[config.mk]
export PLATFORM = asap7
export DESIGN_NAME = timebase_gen
export DESIGN_NICKNAME = d
export VERILOG_FILES = /design/src/rtl/timebase_pkg.sv /design/src/rtl/tb_prescaler.sv /design/src/rtl/timebase_gen.sv
export SDC_FILE = /design/constraint.sdc
export NUM_CORES = 1
export LEC_CHECK = 0
export BUFFER_PORTS_ARGS = -buffer_cell BUFx3_ASAP7_75t_R
export CORE_UTILIZATION = 40
export CORNER = BC
export DETAILED_ROUTE_END_ITERATION = 7
export PLACE_DENSITY = 0.66
export SYNTH_ARGS = -nofsm -noshare
export SYNTH_HDL_FRONTEND = slang
export SYNTH_HIERARCHICAL = 1
export SYNTH_MINIMUM_KEEP_SIZE = 0
export SYNTH_SLANG_ARGS = --single-unit
[constraint.sdc]
# times in ps, capacitances in fF
create_clock -name clk_in -period 400 [get_ports clk_in]
set_clock_uncertainty 20 [all_clocks]
set_input_delay 120 -clock clk_in [delete_from_list [all_inputs] [get_ports clk_in]]
set_output_delay 120 -clock clk_in [all_outputs]
set_load 2 [all_outputs]
[src/rtl/timebase_pkg.sv]
// Shared types and default sizes for the sweep timebase generator.
// TIMEBASE_HOLDOFF_EN adds the HOLDOFF state between continuous sweeps.
package timebase_pkg;

  localparam int unsigned SEL_W_DEF = 3;
  localparam int unsigned DEPTH_DEF = 256;
  localparam int unsigned HO_W_DEF  = 8;

`ifdef TIMEBASE_HOLDOFF_EN
  typedef enum logic [1:0] {
    IDLE    = 2'd0,
    RUN     = 2'd1,
    HOLDOFF = 2'd2
  } tb_state_t;
`else
  typedef enum logic [1:0] {
    IDLE = 2'd0,
    RUN  = 2'd1
  } tb_state_t;
`endif

endpackage

[src/rtl/tb_prescaler.sv]
// Power-of-two prescaler: tick is high on the last count of each 2^div_sel period.
module tb_prescaler #(
  parameter int unsigned SEL_W = 3
) (
  input  logic             clk_in,
  input  logic             rst_n,
  input  logic             clr,
  input  logic [SEL_W-1:0] div_sel,
  output logic             tick
);

  localparam int unsigned CW = (1 << SEL_W) - 1;

  logic [CW-1:0] cnt;
  logic [CW:0]   lim_c;

  assign lim_c = (CW+1)'(1) << div_sel;
  assign tick  = ({1'b0, cnt} == (lim_c - (CW+1)'(1)));

  always_ff @(posedge clk_in or negedge rst_n) begin
    if (!rst_n) begin
      cnt <= '0;
    end else if (clr || tick) begin
      cnt <= '0;
    end else begin
      cnt <= cnt + CW'(1);
    end
  end

endmodule

[src/rtl/timebase_gen.sv]
// Sweep timebase: emits DEPTH sample strobes spaced 2^active_div cycles apart.
// TIMEBASE_HOLDOFF_EN inserts a programmable idle gap between continuous sweeps.
module timebase_gen
  import timebase_pkg::*;
#(
  parameter int unsigned SEL_W = SEL_W_DEF,
  parameter int unsigned DEPTH = DEPTH_DEF,
  parameter int unsigned HO_W  = HO_W_DEF
) (
  input  logic                     clk_in,
  input  logic                     rst_n,
  input  logic [SEL_W-1:0]         time_div,
  input  logic                     start,
  input  logic                     stop,
  input  logic                     continuous,
`ifdef TIMEBASE_HOLDOFF_EN
  input  logic [HO_W-1:0]          holdoff,
`endif
  output logic                     sample_en,
  output logic [$clog2(DEPTH)-1:0] sample_idx,
  output logic                     sweep_done,
  output logic                     busy,
  output logic [SEL_W-1:0]         active_div
);

  localparam int unsigned IW = $clog2(DEPTH);

  if (DEPTH < 2 || (DEPTH & (DEPTH - 1)) != 0 || HO_W < 1) begin : g_bad_param
    $error("timebase_gen: DEPTH must be a power of two >= 2 and HO_W >= 1");
  end

  tb_state_t        state, state_d;
  logic             sample_en_d, sweep_done_d;
  logic [IW-1:0]    sample_idx_d;
  logic [IW-1:0]    idx_cnt, idx_cnt_d;
  logic [SEL_W-1:0] active_div_d;
  logic             end_pend, end_pend_d;
  logic             tick;
  logic             clr_c;
`ifdef TIMEBASE_HOLDOFF_EN
  logic [HO_W-1:0]  ho_cnt, ho_cnt_d;
`endif

  // Prescaler idles at zero outside live counting so every sweep starts aligned.
  assign clr_c = (state != RUN) || end_pend;

  tb_prescaler #(.SEL_W(SEL_W)) u_prescaler (
    .clk_in  (clk_in),
    .rst_n   (rst_n),
    .clr     (clr_c),
    .div_sel (active_div),
    .tick    (tick)
  );

  always_comb begin
    state_d      = state;
    sample_en_d  = 1'b0;
    sweep_done_d = 1'b0;
    sample_idx_d = sample_idx;
    idx_cnt_d    = idx_cnt;
    active_div_d = active_div;
    end_pend_d   = 1'b0;
`ifdef TIMEBASE_HOLDOFF_EN
    ho_cnt_d     = ho_cnt;
`endif
    case (state)
      IDLE: begin
        if (start) begin
          state_d      = RUN;
          active_div_d = time_div;
          idx_cnt_d    = '0;
          sample_idx_d = '0;
        end
      end
      RUN: begin
        if (end_pend) begin
`ifdef TIMEBASE_HOLDOFF_EN
          if (continuous) begin
            state_d  = HOLDOFF;
            ho_cnt_d = holdoff;
          end else begin
            state_d = IDLE;
          end
`else
          state_d = IDLE;
`endif
        end else if (tick) begin
          sample_en_d  = 1'b1;
          sample_idx_d = idx_cnt;
          idx_cnt_d    = idx_cnt + IW'(1);
          if (idx_cnt == IW'(DEPTH - 1)) begin
            sweep_done_d = 1'b1;
`ifdef TIMEBASE_HOLDOFF_EN
            end_pend_d   = 1'b1;
`else
            // Restart on the last strobe edge keeps spacing at exactly R_new.
            if (continuous) begin
              active_div_d = time_div;
              idx_cnt_d    = '0;
            end else begin
              end_pend_d = 1'b1;
            end
`endif
          end
        end
      end
`ifdef TIMEBASE_HOLDOFF_EN
      HOLDOFF: begin
        if (ho_cnt <= HO_W'(1)) begin
          state_d      = RUN;
          active_div_d = time_div;
          idx_cnt_d    = '0;
          sample_idx_d = '0;
        end else begin
          ho_cnt_d = ho_cnt - HO_W'(1);
        end
      end
`endif
      default: state_d = IDLE;
    endcase
    // Abort wins over everything, including a start in IDLE.
    if (stop) begin
      state_d      = IDLE;
      sample_en_d  = 1'b0;
      sweep_done_d = 1'b0;
      end_pend_d   = 1'b0;
      sample_idx_d = sample_idx;
      idx_cnt_d    = idx_cnt;
      active_div_d = active_div;
    end
  end

  always_ff @(posedge clk_in or negedge rst_n) begin
    if (!rst_n) begin
      state      <= IDLE;
      sample_en  <= 1'b0;
      sweep_done <= 1'b0;
      sample_idx <= '0;
      idx_cnt    <= '0;
      active_div <= '0;
      end_pend   <= 1'b0;
      busy       <= 1'b0;
`ifdef TIMEBASE_HOLDOFF_EN
      ho_cnt     <= '0;
`endif
    end else begin
      state      <= state_d;
      sample_en  <= sample_en_d;
      sweep_done <= sweep_done_d;
      sample_idx <= sample_idx_d;
      idx_cnt    <= idx_cnt_d;
      active_div <= active_div_d;
      end_pend   <= end_pend_d;
      busy       <= (state_d != IDLE);
`ifdef TIMEBASE_HOLDOFF_EN
      ho_cnt     <= ho_cnt_d;
`endif
    end
  end

endmodule

### Word-level counts from Yosys, hierarchy flattened

Cells that the tools add are included.

* flip-flop bits (word level): 32
* latch bits: 0
* RAM bits: 0
* bits in read-only memories: 0
* input port bits: 8
* output and inout bits: 14
* logic and storage cells: 65
* memories: 0

* add/sub/neg operators: 3
* $mul: 0
* divide/modulo/power cells: 0
* order comparisons: 0
* equal/unequal tests: 9
* shift-type cells: 1
* mux-type cells: 35
* bitwise operators: 1
* reductions and logical operators: 7

Operator list (number)
* $mux W8: 7
* $pmux W8 S2: 2
* $mux W1: 15
* $mux W3: 5
* $add A8 B1 Y8 const B: 1
* $eq A7 B8 Y1: 1
* $eq A8 B8 Y1 const B: 1
* $ne A2 B2 Y1 const B: 4
* $shl A1 B3 Y8 const A: 1
* $sub A8 B1 Y8 const B: 1
* $add A7 B1 Y7 const B: 1
* $mux W7: 1
* $reduce_and A7 Y1: 1
* $mux W2: 3
* $pmux W3 S2: 1
* $reduce_and A5 Y1: 1
* $ne A2 B1 Y1 const B: 2
* $pmux W2 S2: 1
* $reduce_bool A2 Y1: 2
* $eq A2 B1 Y1 const B: 1
* $logic_not A2 Y1: 1
* $logic_or A1 B1 Y1: 2
* $not A1 Y1: 1

### Depth between registers and ports, before layout

Gate-level depths: netlist of the first run.

* word-level depth: 7
* depth in mapped cells: 15
* gate-level depth less buffers: 12

### Hierarchy

The synthesis of the first run kept the hierarchy.

By module, submodules not included
* timebase_gen: times used 1, cells each 106, area an instance 16.038 µm²
* tb_prescaler: times used 1, cells each 60, area an instance 8.209 µm²

### Worst setup path after synthesis of the first run

No wires, ideal clock.

* path type: reg-to-reg
* start point: register active_div[1]
* end point: register idx_cnt[6]
* library setup time: 14.9 ps
* arrival: 284.4 ps
* path slack: 80.7 ps
* stages on the path, launching flop included: 15
* path buffers: 4
* clock period less this slack: 319.3 ps
* path through: DFFASRHQNx1 -> INVx1 -> BUFx6f -> NOR2x1 -> AO21x1 -> OR3x1 -> AO221x1 -> BUFx6f -> NOR2x1 -> INVx1 -> OR4x1 -> BUFx4f -> BUFx3 -> OR3x4 -> NAND2x1

* cells in the longest elaborated chain, start to end: 5

RTL lines
* from (decl): line timebase_gen.sv:23 `output logic [SEL_W-1:0] active_div`
* from (signal assigned): line timebase_gen.sv:152 `active_div <= active_div_d;`
* $shl A1 B3 Y8: line tb_prescaler.sv:17 `assign lim_c = (CW+1)'(1) << div_sel;`
* $sub A8 B1 Y8: line tb_prescaler.sv:18 `assign tick = ({1'b0, cnt} == (lim_c - (CW+1)'(1)));`
* $eq A7 B8 Y1: line tb_prescaler.sv:18
* named net tick: line timebase_gen.sv:38 `logic tick;`
* $ne A2 B1 Y1 (no line)
* $reduce_and A5 Y1 (no line)
* to (signal assigned): line timebase_gen.sv:151 `idx_cnt <= idx_cnt_d;`
* to (decl): line timebase_gen.sv:35 `logic [IW-1:0] idx_cnt, idx_cnt_d;`

The timed path passes the listed nets, and every way through them passes these cells.
A chain may end at the register's enable or synchronous reset.

### Final worst setup path of the first run

* start point: register active_div[1]
* end point: register idx_cnt[5]

Same word-level chain as after synthesis.

==> flow_metrics.py, run 1 <==
metrics = {
    "routing": {
        "wl_per_cell_um": 1.35,
        "drc": 0,
        "via_per_inst": 5.72,
        "routed_wl_um": 368,
        "vias": 1556,
        "drtPass1Iterations": 3,
        "drt-initial-drc-count": 51,
        "antenna_left": 0,
    },
    "timing": {
        "tns_ps": 0,
        "finalHoldViolCount": 0,
        "fin_crit_sh_pct": 87.8,
        "finalCriticalPeriod_ps": 351,
        "setup_viol": 0,
        "fmax_mhz": 2850,
        "hold_ws_ps": 18.9,
        "relSlewSlack_pct": 70.7,
        "tightest_slew_ps": 93.6,
        "rsz0062_at_grt": "no",
        "slew_viol_final": 0,
    },
    "global_route": {
        "grt_pass1_wl_um": 626,
        "top_usage_layer": "M2",
        "grt_pass1_vias": 1385,
        "grtUsageTotal_pct": 5.05,
        "grt_max_degree": 31,
        "use_m3_pct": 8.60,
        "overflow": 0,
        "m2_usage_pct": 11.9,
        "grt.m4_usage_pct": 2.18,
    },
    "cells_and_area": {
        "stdcell_count": 272,
        "multi_input_area_um2": 10.2,
        "fillers": 324,
        "nets": 223,
        "regArea_um2": 11.4,
        "diodes": 0,
        "drive_gt1_share_pct": 29.2,
        "area_growth_pct": 19.0,
    },
    "critical_path": {
        "cp_max_fo": 13,
        "crit_chain": "INVx1, NOR2x1, AO21x1, OR3x1, AO221x1, NOR2x1, INVx1, OR4x1, AO21x1, XOR2x2, AND2x2",
        "path_buf_inv": 2,
        "worstPathRequired_ps": 404,
        "crit_type": "reg -> reg",
        "cpLargestDelayFamily": "simple AND/OR/NAND/NOR gates",
        "cp-start-kind": "register",
        "cp_data_arrival_time_ps": 355,
        "crit_path_end_kind": "register",
        "reg2reg_to": "idx_cnt[5]$_DFFE_PN0P_",
        "reg2reg_depth": 11,
        "rr_startpoint": "active_div[1]$_DFFE_PN0P_",
        "cp_slowest_stage_delay_ps": 60,
        "critPathSlowestCell": "OR4x1",
        "rrSetupSlack_ps": 49,
    },
    "placement": {
        "place.gp.congestion": 0.495,
        "port_buffers": 21,
        "dp.cells": 264,
        "dp_hpwl_um": 276,
    },
    "logic_synthesis": {
        "synth_ff_type": "DFFASRHQNx1",
        "synth_common_cells": "30 x DFFASRHQNx1, 28 x INVx1, 12 x NOR2x1, 11 x AO21x1, 9 x OAI22x1",
        "synthTopCellsByArea": "DFFASRHQNx1 47%, OAI22x1 5.4%, INVx1 5.1%, NOR2x1 4.3%, AO21x1 4.0%",
        "yosys.area_share.xor_xnor_pct": 4.09,
        "syn_area_um2": 24.2,
        "ys_async_sr_fraction_pct": 100,
        "ys_seq_elements": 30,
        "yosysTopAreaCell": "DFFASRHQNx1",
        "synth_fa_ha_area_share_pct": 0.541,
        "yosysSeqAreaShare_pct": 46.9,
        "synth_warnings": 33,
        "syn_inst": 166,
        "synth.distinct_cells": 36,
        "avgSynthCellArea_um2": 0.146,
        "yosysMostFrequentCell": "DFFASRHQNx1",
        "synthSimpleGateAreaFrac_pct": 21.0,
        "yosysTopAreaCellShare_pct": 46.9,
        "synth_comb_area_leader": "simple AND/OR/NAND/NOR gates",
        "synth-compound-area-share_pct": 16.6,
    },
    "cts": {
        "numCtsBuffers": 5,
        "cts_hold_buf": 0,
        "cts_tree": "done",
        "cts_buffer_depth": 2,
        "insertion_delay_ps": 37,
        "cts_root_buffer": "BUFx2",
        "htree_levels": 2,
        "cts_sinks": 30,
        "cts-resized-gates": 0,
        "clkTransAtPathRegs_ps": 20,
        "cts_setup_buffers": 0,
    },
    "floorplanning": {
        "ios": 22,
        "die_x_um": 9.79,
        "rows": 28,
        "core_area_um2": 58.4,
        "start_util_pct": 41.5,
        "fp.dieH_um": 9.79,
        "dieArea_um2": 95.7,
    },
    "job": {
        "maxCapViolCount": 0,
    },
    "min_path": {
        "min_path_type": "reg -> reg",
        "min_to": "sample_idx[2]$_DFFE_PN0P_",
        "min_from": "sample_idx[2]$_DFFE_PN0P_",
        "holdPathStages": 1,
    },
    "power": {
        "power.total_mw": 0.224,
        "power.density_mw_per_mm2": 7760,
        "leakagePower_nw": 13.4,
        "ir_worst_vdd_uv": 1390,
    },
    "run_status": {
        "outcome": "complete, no violations",
    },
}
routing by layer:
layer  up-vias  share of wire, %  routed length [µm]
M1         610                 -                   -
M2         860                42                 154
M3          70                46                 169
M4          16               7.6                  28
M5           0               4.3                  16
M6           0                 0                   0
M7           -                 0                   0
worst register-to-register path, stage delays in order, from the launching register on:
cell and delay [ps]:
DFFASRHQNx1 47, INVx1 32, NOR2x1 17, AO21x1 18
OR3x1 20, AO221x1 35, NOR2x1 12, INVx1 6
OR4x1 60, AO21x1 32, XOR2x2 25, AND2x2 14
cell type report:
type / instances / share of cell area [%]
clock buffers: 8 / 2.93
inverters: 30 / 4.65
multi-input cells: 94 / 35.5
flip-flops and latches: 30 / 39.4
well taps: 56 / 5.66
tie cells: 30 / 4.55
repair buffers: 24 / 7.28
worst max path at each step:
stage                                   start                         to  slack (ps)  cells past startpoint
detailed placement  active_div[1]$_DFFE_PN0P_     idx_cnt[5]$_DFFE_PN0P_          53                     11
global placement    active_div[1]$_DFFE_PN0P_  active_div[1]$_DFFE_PN0P_          57                     11
finish              active_div[1]$_DFFE_PN0P_     idx_cnt[5]$_DFFE_PN0P_          49                     11
CTS                 active_div[1]$_DFFE_PN0P_     idx_cnt[5]$_DFFE_PN0P_          50                     11
floorplan           active_div[1]$_DFFE_PN0P_     idx_cnt[6]$_DFFE_PN0P_          81                     14
global route        active_div[1]$_DFFE_PN0P_     idx_cnt[5]$_DFFE_PN0P_          35                     11
where the power goes:
| group | leakage, nW | total, mW | switching (mW) | internal, mW |
|---|---|---|---|---|
| clock network | 0.641 | 0.0855 | 0.0376 | 0.0479 |
| logic | 9.69 | 0.0596 | 0.0337 | 0.0259 |
| registers | 3.05 | 0.0789 | 0.00658 | 0.0723 |
logic make-up after synthesis:
group | after synthesis
simple gates | 53
compound gates | 34
buf+inv | 40
xor+xnor | 6
other cells | 2
flops | 30
fa+ha+maj | 1
stage by stage:
step           util, %  worst slack [ps]  area (µm²)
5_1_grt           49.4              35.0        28.9
3_5_place_dp      48.0              53.5        28.0
2_1_floorplan        -              80.7        25.5
6_report          49.4              48.9        28.9
4_1_cts           49.4              50.0        28.9
3_3_place_gp      48.0              57.0        28.0
cell usage in the layout (no fill, tap or decap), drive strengths merged, types with 4 or more instances in the layout:
master      n
AND3        9
OAI22       9
INV        30
OR3        12
TIEHI      30
DFFASRHQN  30
AND4        4
AO21       11
XNOR2       4
BUF        32
OA211       6
NAND2       8
NOR2       12
flip-flops by register name, summed over array words and instances, names as in the netlist:
name / flops
idx_cnt: 8
sample_idx: 8
u_prescaler/cnt: 7
active_div: 3
busy: 1
end_pend: 1
sample_en: 1
sweep_done: 1
Power figures use the tool's default switching activity.
==> inputs of run 2 (changes only) <==
--- a/config.mk
+++ b/config.mk
@@ -6,10 +6,10 @@
 export NUM_CORES = 1
 export LEC_CHECK = 0
 export BUFFER_PORTS_ARGS = -buffer_cell BUFx3_ASAP7_75t_R
-export CORE_UTILIZATION = 40
+export CORE_UTILIZATION = 58
 export CORNER = BC
 export DETAILED_ROUTE_END_ITERATION = 7
-export PLACE_DENSITY = 0.66
+export PLACE_DENSITY = 0.87
 export SYNTH_ARGS = -nofsm -noshare
 export SYNTH_HDL_FRONTEND = slang
 export SYNTH_HIERARCHICAL = 1
==> flow_metrics.py, run 2 (synthesized netlist as in run 1, its figures left out) <==
metrics = {
    "global_route": {
        "grtUsageTotal_pct": 7.24,
        "grt_pass1_vias": 1487,
        "grt_pass1_wl_um": 630,
        "overflow": 0,
        "grt_max_degree": 31,
    },
    "placement": {
        "dp.cells": 253,
        "port_buffers": 21,
        "dp_hpwl_um": 295,
        "place.gp.congestion": 0.480,
    },
    "cts": {
        "cts_root_buffer": "BUFx2",
        "htree_levels": 2,
        "clkTransAtPathRegs_ps": 19,
        "cts_setup_buffers": 0,
        "cts-resized-gates": 0,
        "insertion_delay_ps": 36,
        "numCtsBuffers": 5,
        "cts_tree": "done",
        "cts_buffer_depth": 2,
        "cts_hold_buf": 0,
        "cts_sinks": 30,
    },
    "timing": {
        "tightest_slew_ps": 71.0,
        "fmax_mhz": 2820,
        "slew_viol_final": 0,
        "finalCriticalPeriod_ps": 354,
        "fin_crit_sh_pct": 88.6,
        "hold_ws_ps": 19.3,
        "tns_ps": 0,
        "setup_viol": 0,
        "finalHoldViolCount": 0,
        "rsz0062_at_grt": "no",
        "relSlewSlack_pct": 77.8,
    },
    "critical_path": {
        "crit_chain": "INVx1, NOR2x1, AO21x1, OR3x1, AO221x1, NOR2x1, INVx1, OR4x1, BUFx3, AO21x1, NAND2x1, AND3x1",
        "cp_max_fo": 11,
        "crit_path_end_kind": "register",
        "cp-start-kind": "register",
        "cpLargestDelayFamily": "simple AND/OR/NAND/NOR gates",
        "critPathSlowestCell": "OR4x1",
        "cp_data_arrival_time_ps": 357,
        "worstPathRequired_ps": 403,
        "crit_type": "reg -> reg",
        "path_buf_inv": 3,
        "cp_slowest_stage_delay_ps": 51,
    },
    "job": {
        "maxCapViolCount": 0,
    },
    "routing": {
        "via_per_inst": 6.20,
        "antenna_left": 0,
        "drtPass1Iterations": 2,
        "dr_wl_m3_um": 205,
        "vias": 1612,
        "wl_per_cell_um": 1.50,
        "drc": 0,
        "routed-wl-m4_um": 37,
        "drt-initial-drc-count": 21,
        "m2Wirelength_um": 134,
        "routed_wl_um": 390,
    },
    "cells_and_area": {
        "stdcell_count": 260,
        "largestRegisters": "idx_cnt x8, sample_idx x8, u_prescaler/cnt x7",
        "area_growth_pct": 16.1,
        "layout_common_cells": "30 x DFFASRHQNx1, 30 x TIEHIx1, 28 x INVx1, 23 x BUFx3, 12 x NOR2x1",
        "drive_gt1_share_pct": 28.5,
        "diodes": 0,
        "fillers": 224,
        "nets": 222,
    },
    "power": {
        "leakagePower_nw": 13.0,
        "power.total_mw": 0.196,
        "power.density_mw_per_mm2": 6970,
        "ir_worst_vdd_uv": 2470,
    },
    "floorplanning": {
        "rows": 23,
        "start_util_pct": 60.8,
        "die_x_um": 8.47,
        "fp.dieH_um": 8.47,
        "dieArea_um2": 71.7,
        "core_area_um2": 39.9,
        "ios": 22,
    },
    "run_status": {
        "outcome": "complete, no violations",
    },
    "min_path": {
        "min_path_type": "reg -> reg",
    },
}
## run 2: area by class of cell
class	count	area, µm²	share of cell area, %
clock buffers	7	0.510	1.81
repair buffers	23	2.01	7.15
inverters	30	1.34	4.77
flip-flops and latches	30	11.4	40.4
well taps	46	1.34	4.77
multi-input cells	94	10.2	36.4
tie cells	30	1.31	4.66
## run 2: per-stage QoR
stage / setup slack, ps / util [%] / cell area (µm²)
after floorplan: 80.7 / - / 25.5
after global placement: 57.7 / 69.2 / 27.6
after detailed placement: 51.8 / 69.2 / 27.6
after CTS: 47.7 / 70.5 / 28.1
after global routing: 36.5 / 70.5 / 28.1
final: 45.6 / 70.5 / 28.1
## run 2: path summary, 6_finish.rpt
check / startpoint / endpoint / slack (ps) / cells past startpoint
worst max-delay path: active_div[1]$_DFFE_PN0P_ / idx_cnt[3]$_DFFE_PN0P_ / 46 / 12
worst min-delay path: sample_idx[4]$_DFFE_PN0P_ / sample_idx[4]$_DFFE_PN0P_ / 19 / 1
worst max register to register: active_div[1]$_DFFE_PN0P_ / idx_cnt[3]$_DFFE_PN0P_ / 46 / 12
worst min register to register: sample_idx[4]$_DFFE_PN0P_ / sample_idx[4]$_DFFE_PN0P_ / 19 / 1
max in group asynchronous: rst_n / idx_cnt[4]$_DFFE_PN0P_ / 273 / 1
min in group asynchronous: rst_n / sample_idx[5]$_DFFE_PN0P_ / 67 / 1
## run 2: power breakdown
part	internal (mW)	switching (mW)	total, mW
registers	0.0724	0.00678	0.0792
logic	0.0255	0.0337	0.0592
clock network	0.0231	0.0345	0.0577
## run 2: routing by layer
layer | GRT usage, % | up-vias | part of all wire (%)
M1 | - | 607 | -
M2 | 15.0 | 899 | 34
M3 | 14.5 | 89 | 53
M4 | 2.94 | 17 | 9.5
M5 | 3.21 | 0 | 3.3
M6 | 0 | 0 | 0
M7 | 0 | - | 0
## run 2: worst reg2reg max path, stage delays in order, from the launching register on
cell and delay (ps):
DFFASRHQNx1 46, INVx1 32, NOR2x1 18, AO21x1 19
OR3x1 20, AO221x1 35, NOR2x1 12, INVx1 7
OR4x1 51, BUFx3 33, AO21x1 23, NAND2x1 9
AND3x1 19
==> inputs of run 3 (changes only) <==
--- a/config.mk
+++ b/config.mk
@@ -5,11 +5,12 @@
 export SDC_FILE = /design/constraint.sdc
 export NUM_CORES = 1
 export LEC_CHECK = 0
-export BUFFER_PORTS_ARGS = -buffer_cell BUFx3_ASAP7_75t_R
-export CORE_UTILIZATION = 58
+export CORE_UTILIZATION = 62
 export CORNER = BC
 export DETAILED_ROUTE_END_ITERATION = 7
-export PLACE_DENSITY = 0.87
+export DONT_BUFFER_PORTS = 1
+export GPL_TIMING_DRIVEN = 1
+export PLACE_DENSITY = 0.86
 export SYNTH_ARGS = -nofsm -noshare
 export SYNTH_HDL_FRONTEND = slang
 export SYNTH_HIERARCHICAL = 1
==> flow_metrics.py, run 3 (synthesized netlist as in run 1, its figures left out) <==
metrics = {
    "cells_and_area": {
        "nets": 202,
        "area_growth_pct": 9.98,
        "layout_common_cells": "30 x DFFASRHQNx1, 30 x TIEHIx1, 28 x INVx1, 12 x NOR2x1, 11 x AO21x1",
        "stdcell_count": 239,
        "regArea_um2": 11.4,
        "fin_util_pct": 72.3,
        "drive_gt1_share_pct": 21.5,
        "diodes": 0,
        "fillers": 180,
        "largestRegisters": "idx_cnt x8, sample_idx x8, u_prescaler/cnt x7",
        "multi_input_area_um2": 10.2,
    },
    "critical_path": {
        "worstPathRequired_ps": 404,
        "crit_path_end_kind": "register",
        "critPathLaunch": "active_div[1]$_DFFE_PN0P_",
        "cp_data_arrival_time_ps": 364,
        "rr_startpoint": "active_div[1]$_DFFE_PN0P_",
        "cp_max_fo": 12,
        "cp-start-kind": "register",
        "crit_type": "reg -> reg",
    },
    "cts": {
        "cts_setup_buffers": 0,
        "cts_hold_buf": 0,
        "clkTransAtPathRegs_ps": 21,
        "htree_levels": 2,
        "cts_sinks": 30,
        "cts_root_buffer": "BUFx2",
        "numCtsBuffers": 5,
        "insertion_delay_ps": 36,
        "cts_buffer_depth": 2,
        "cts-resized-gates": 0,
        "cts_tree": "done",
    },
    "floorplanning": {
        "fp.dieH_um": 8.25,
        "core_area_um2": 36.9,
        "rows": 22,
        "ios": 22,
        "die_x_um": 8.25,
        "start_util_pct": 65.7,
        "dieArea_um2": 68.1,
    },
    "routing": {
        "routed_wl_um": 405,
        "drc": 0,
        "via_per_inst": 6.51,
        "drtPass1Iterations": 2,
        "drt-initial-drc-count": 41,
        "vias": 1557,
        "antenna_left": 0,
        "wl_per_cell_um": 1.69,
    },
    "timing": {
        "finalHoldViolCount": 0,
        "relSlewSlack_pct": 74.9,
        "fin_crit_sh_pct": 89.9,
        "slew_viol_final": 0,
        "fmax_mhz": 2780,
        "finalCriticalPeriod_ps": 360,
        "rsz0062_at_grt": "no",
        "hold_ws_ps": 19.1,
        "setup_viol": 0,
        "tns_ps": 0,
        "tightest_slew_ps": 80.4,
    },
    "min_path": {
        "min_from": "sample_idx[1]$_DFFE_PN0P_",
        "min_path_type": "reg -> reg",
    },
    "global_route": {
        "grtUsageTotal_pct": 7.80,
        "grt_pass1_vias": 1481,
        "grt_pass1_wl_um": 662,
        "grt_max_degree": 31,
        "overflow": 0,
    },
    "power": {
        "power.switching_mw": 0.0764,
        "combPwrFrac_pct": 24.0,
        "seq_power_share_pct": 36.4,
        "power.density_mw_per_mm2": 8150,
        "ir_worst_vdd_uv": 2180,
        "leakagePower_nw": 11.6,
        "clkPwrFrac_pct": 39.6,
        "p_int_mw": 0.141,
        "netSwitchingFraction_pct": 35.2,
    },
    "placement": {
        "dp_hpwl_um": 296,
        "port_buffers": 0,
        "dp.cells": 231,
        "place.gp.congestion": 0.544,
    },
    "job": {
        "maxCapViolCount": 0,
    },
    "run_status": {
        "outcome": "complete, no violations",
    },
}
[run 3: cell count changes in the layout (fill, tap and decap cells not counted), sizes merged]
cell and change:
BUF -19
[run 3: stage by stage]
stage | power, mW | setup WS (ps) | instance area [µm²]
after CTS | 0.217 | 44.9 | 26.7
after global routing | 0.224 | 33.3 | 26.7
after global placement | 0.131 | 57.0 | 25.8
after floorplan | 0.137 | 80.7 | 25.5
final | 0.217 | 40.3 | 26.7
after detailed placement | 0.132 | 48.2 | 25.8
[run 3: critical path: stages (launching register included)]
cell and delay (ps):
DFFASRHQNx1 48, INVx1 37, NOR2x1 18, AO21x1 19, OR3x1 21, AO221x1 36
NOR2x1 12, INVx1 6, OR4x1 56, AO21x1 29, XOR2x2 26, AND2x2 14
[run 3: per-layer routing]
layer  vias up  routed length [µm]  global-route usage [%]
M1         569                   -                       -
M2         849                 132                    16.4
M3         127                 210                    16.1
M4          12                  53                    3.44
M5           0                   9                    2.26
M6           0                   0                       0
M7           -                   0                       0
[run 3: final timing paths]
check / endpoint / slack (ps) / cells past startpoint
setup / recovery: idx_cnt[5]$_DFFE_PN0P_ / 40 / 11
min in group asynchronous: sample_idx[6]$_DFFE_PN0P_ / 42 / 0
max in group asynchronous: u_prescaler/cnt[2]$_DFF_PN0_ / 303 / 0
setup reg to reg: idx_cnt[5]$_DFFE_PN0P_ / 40 / 11
hold reg to reg: sample_idx[1]$_DFFE_PN0P_ / 19 / 1
hold / removal: sample_idx[1]$_DFFE_PN0P_ / 19 / 1
[run 3: area by class of cell]
class                           instances  share of cell area (%)
Tap cell                               44                    4.81
Tie cell                               30                    4.92
Timing Repair Buffer                    3                   0.984
Sequential cell                        30                    42.6
Multi-Input combinational cell         94                    38.4
Inverter                               30                    5.03
Clock buffer                            8                    3.17
[run 3: power by group through the flow]
stage	clock, mW	sequential, mW	combinational [mW]
global placement	0	0.0808	0.0498
global route	0.0902	0.0794	0.0541
CTS	0.0869	0.0790	0.0516
detailed placement	0	0.0812	0.0512
finish	0.0860	0.0791	0.0522
floorplan	0	0.0778	0.0589
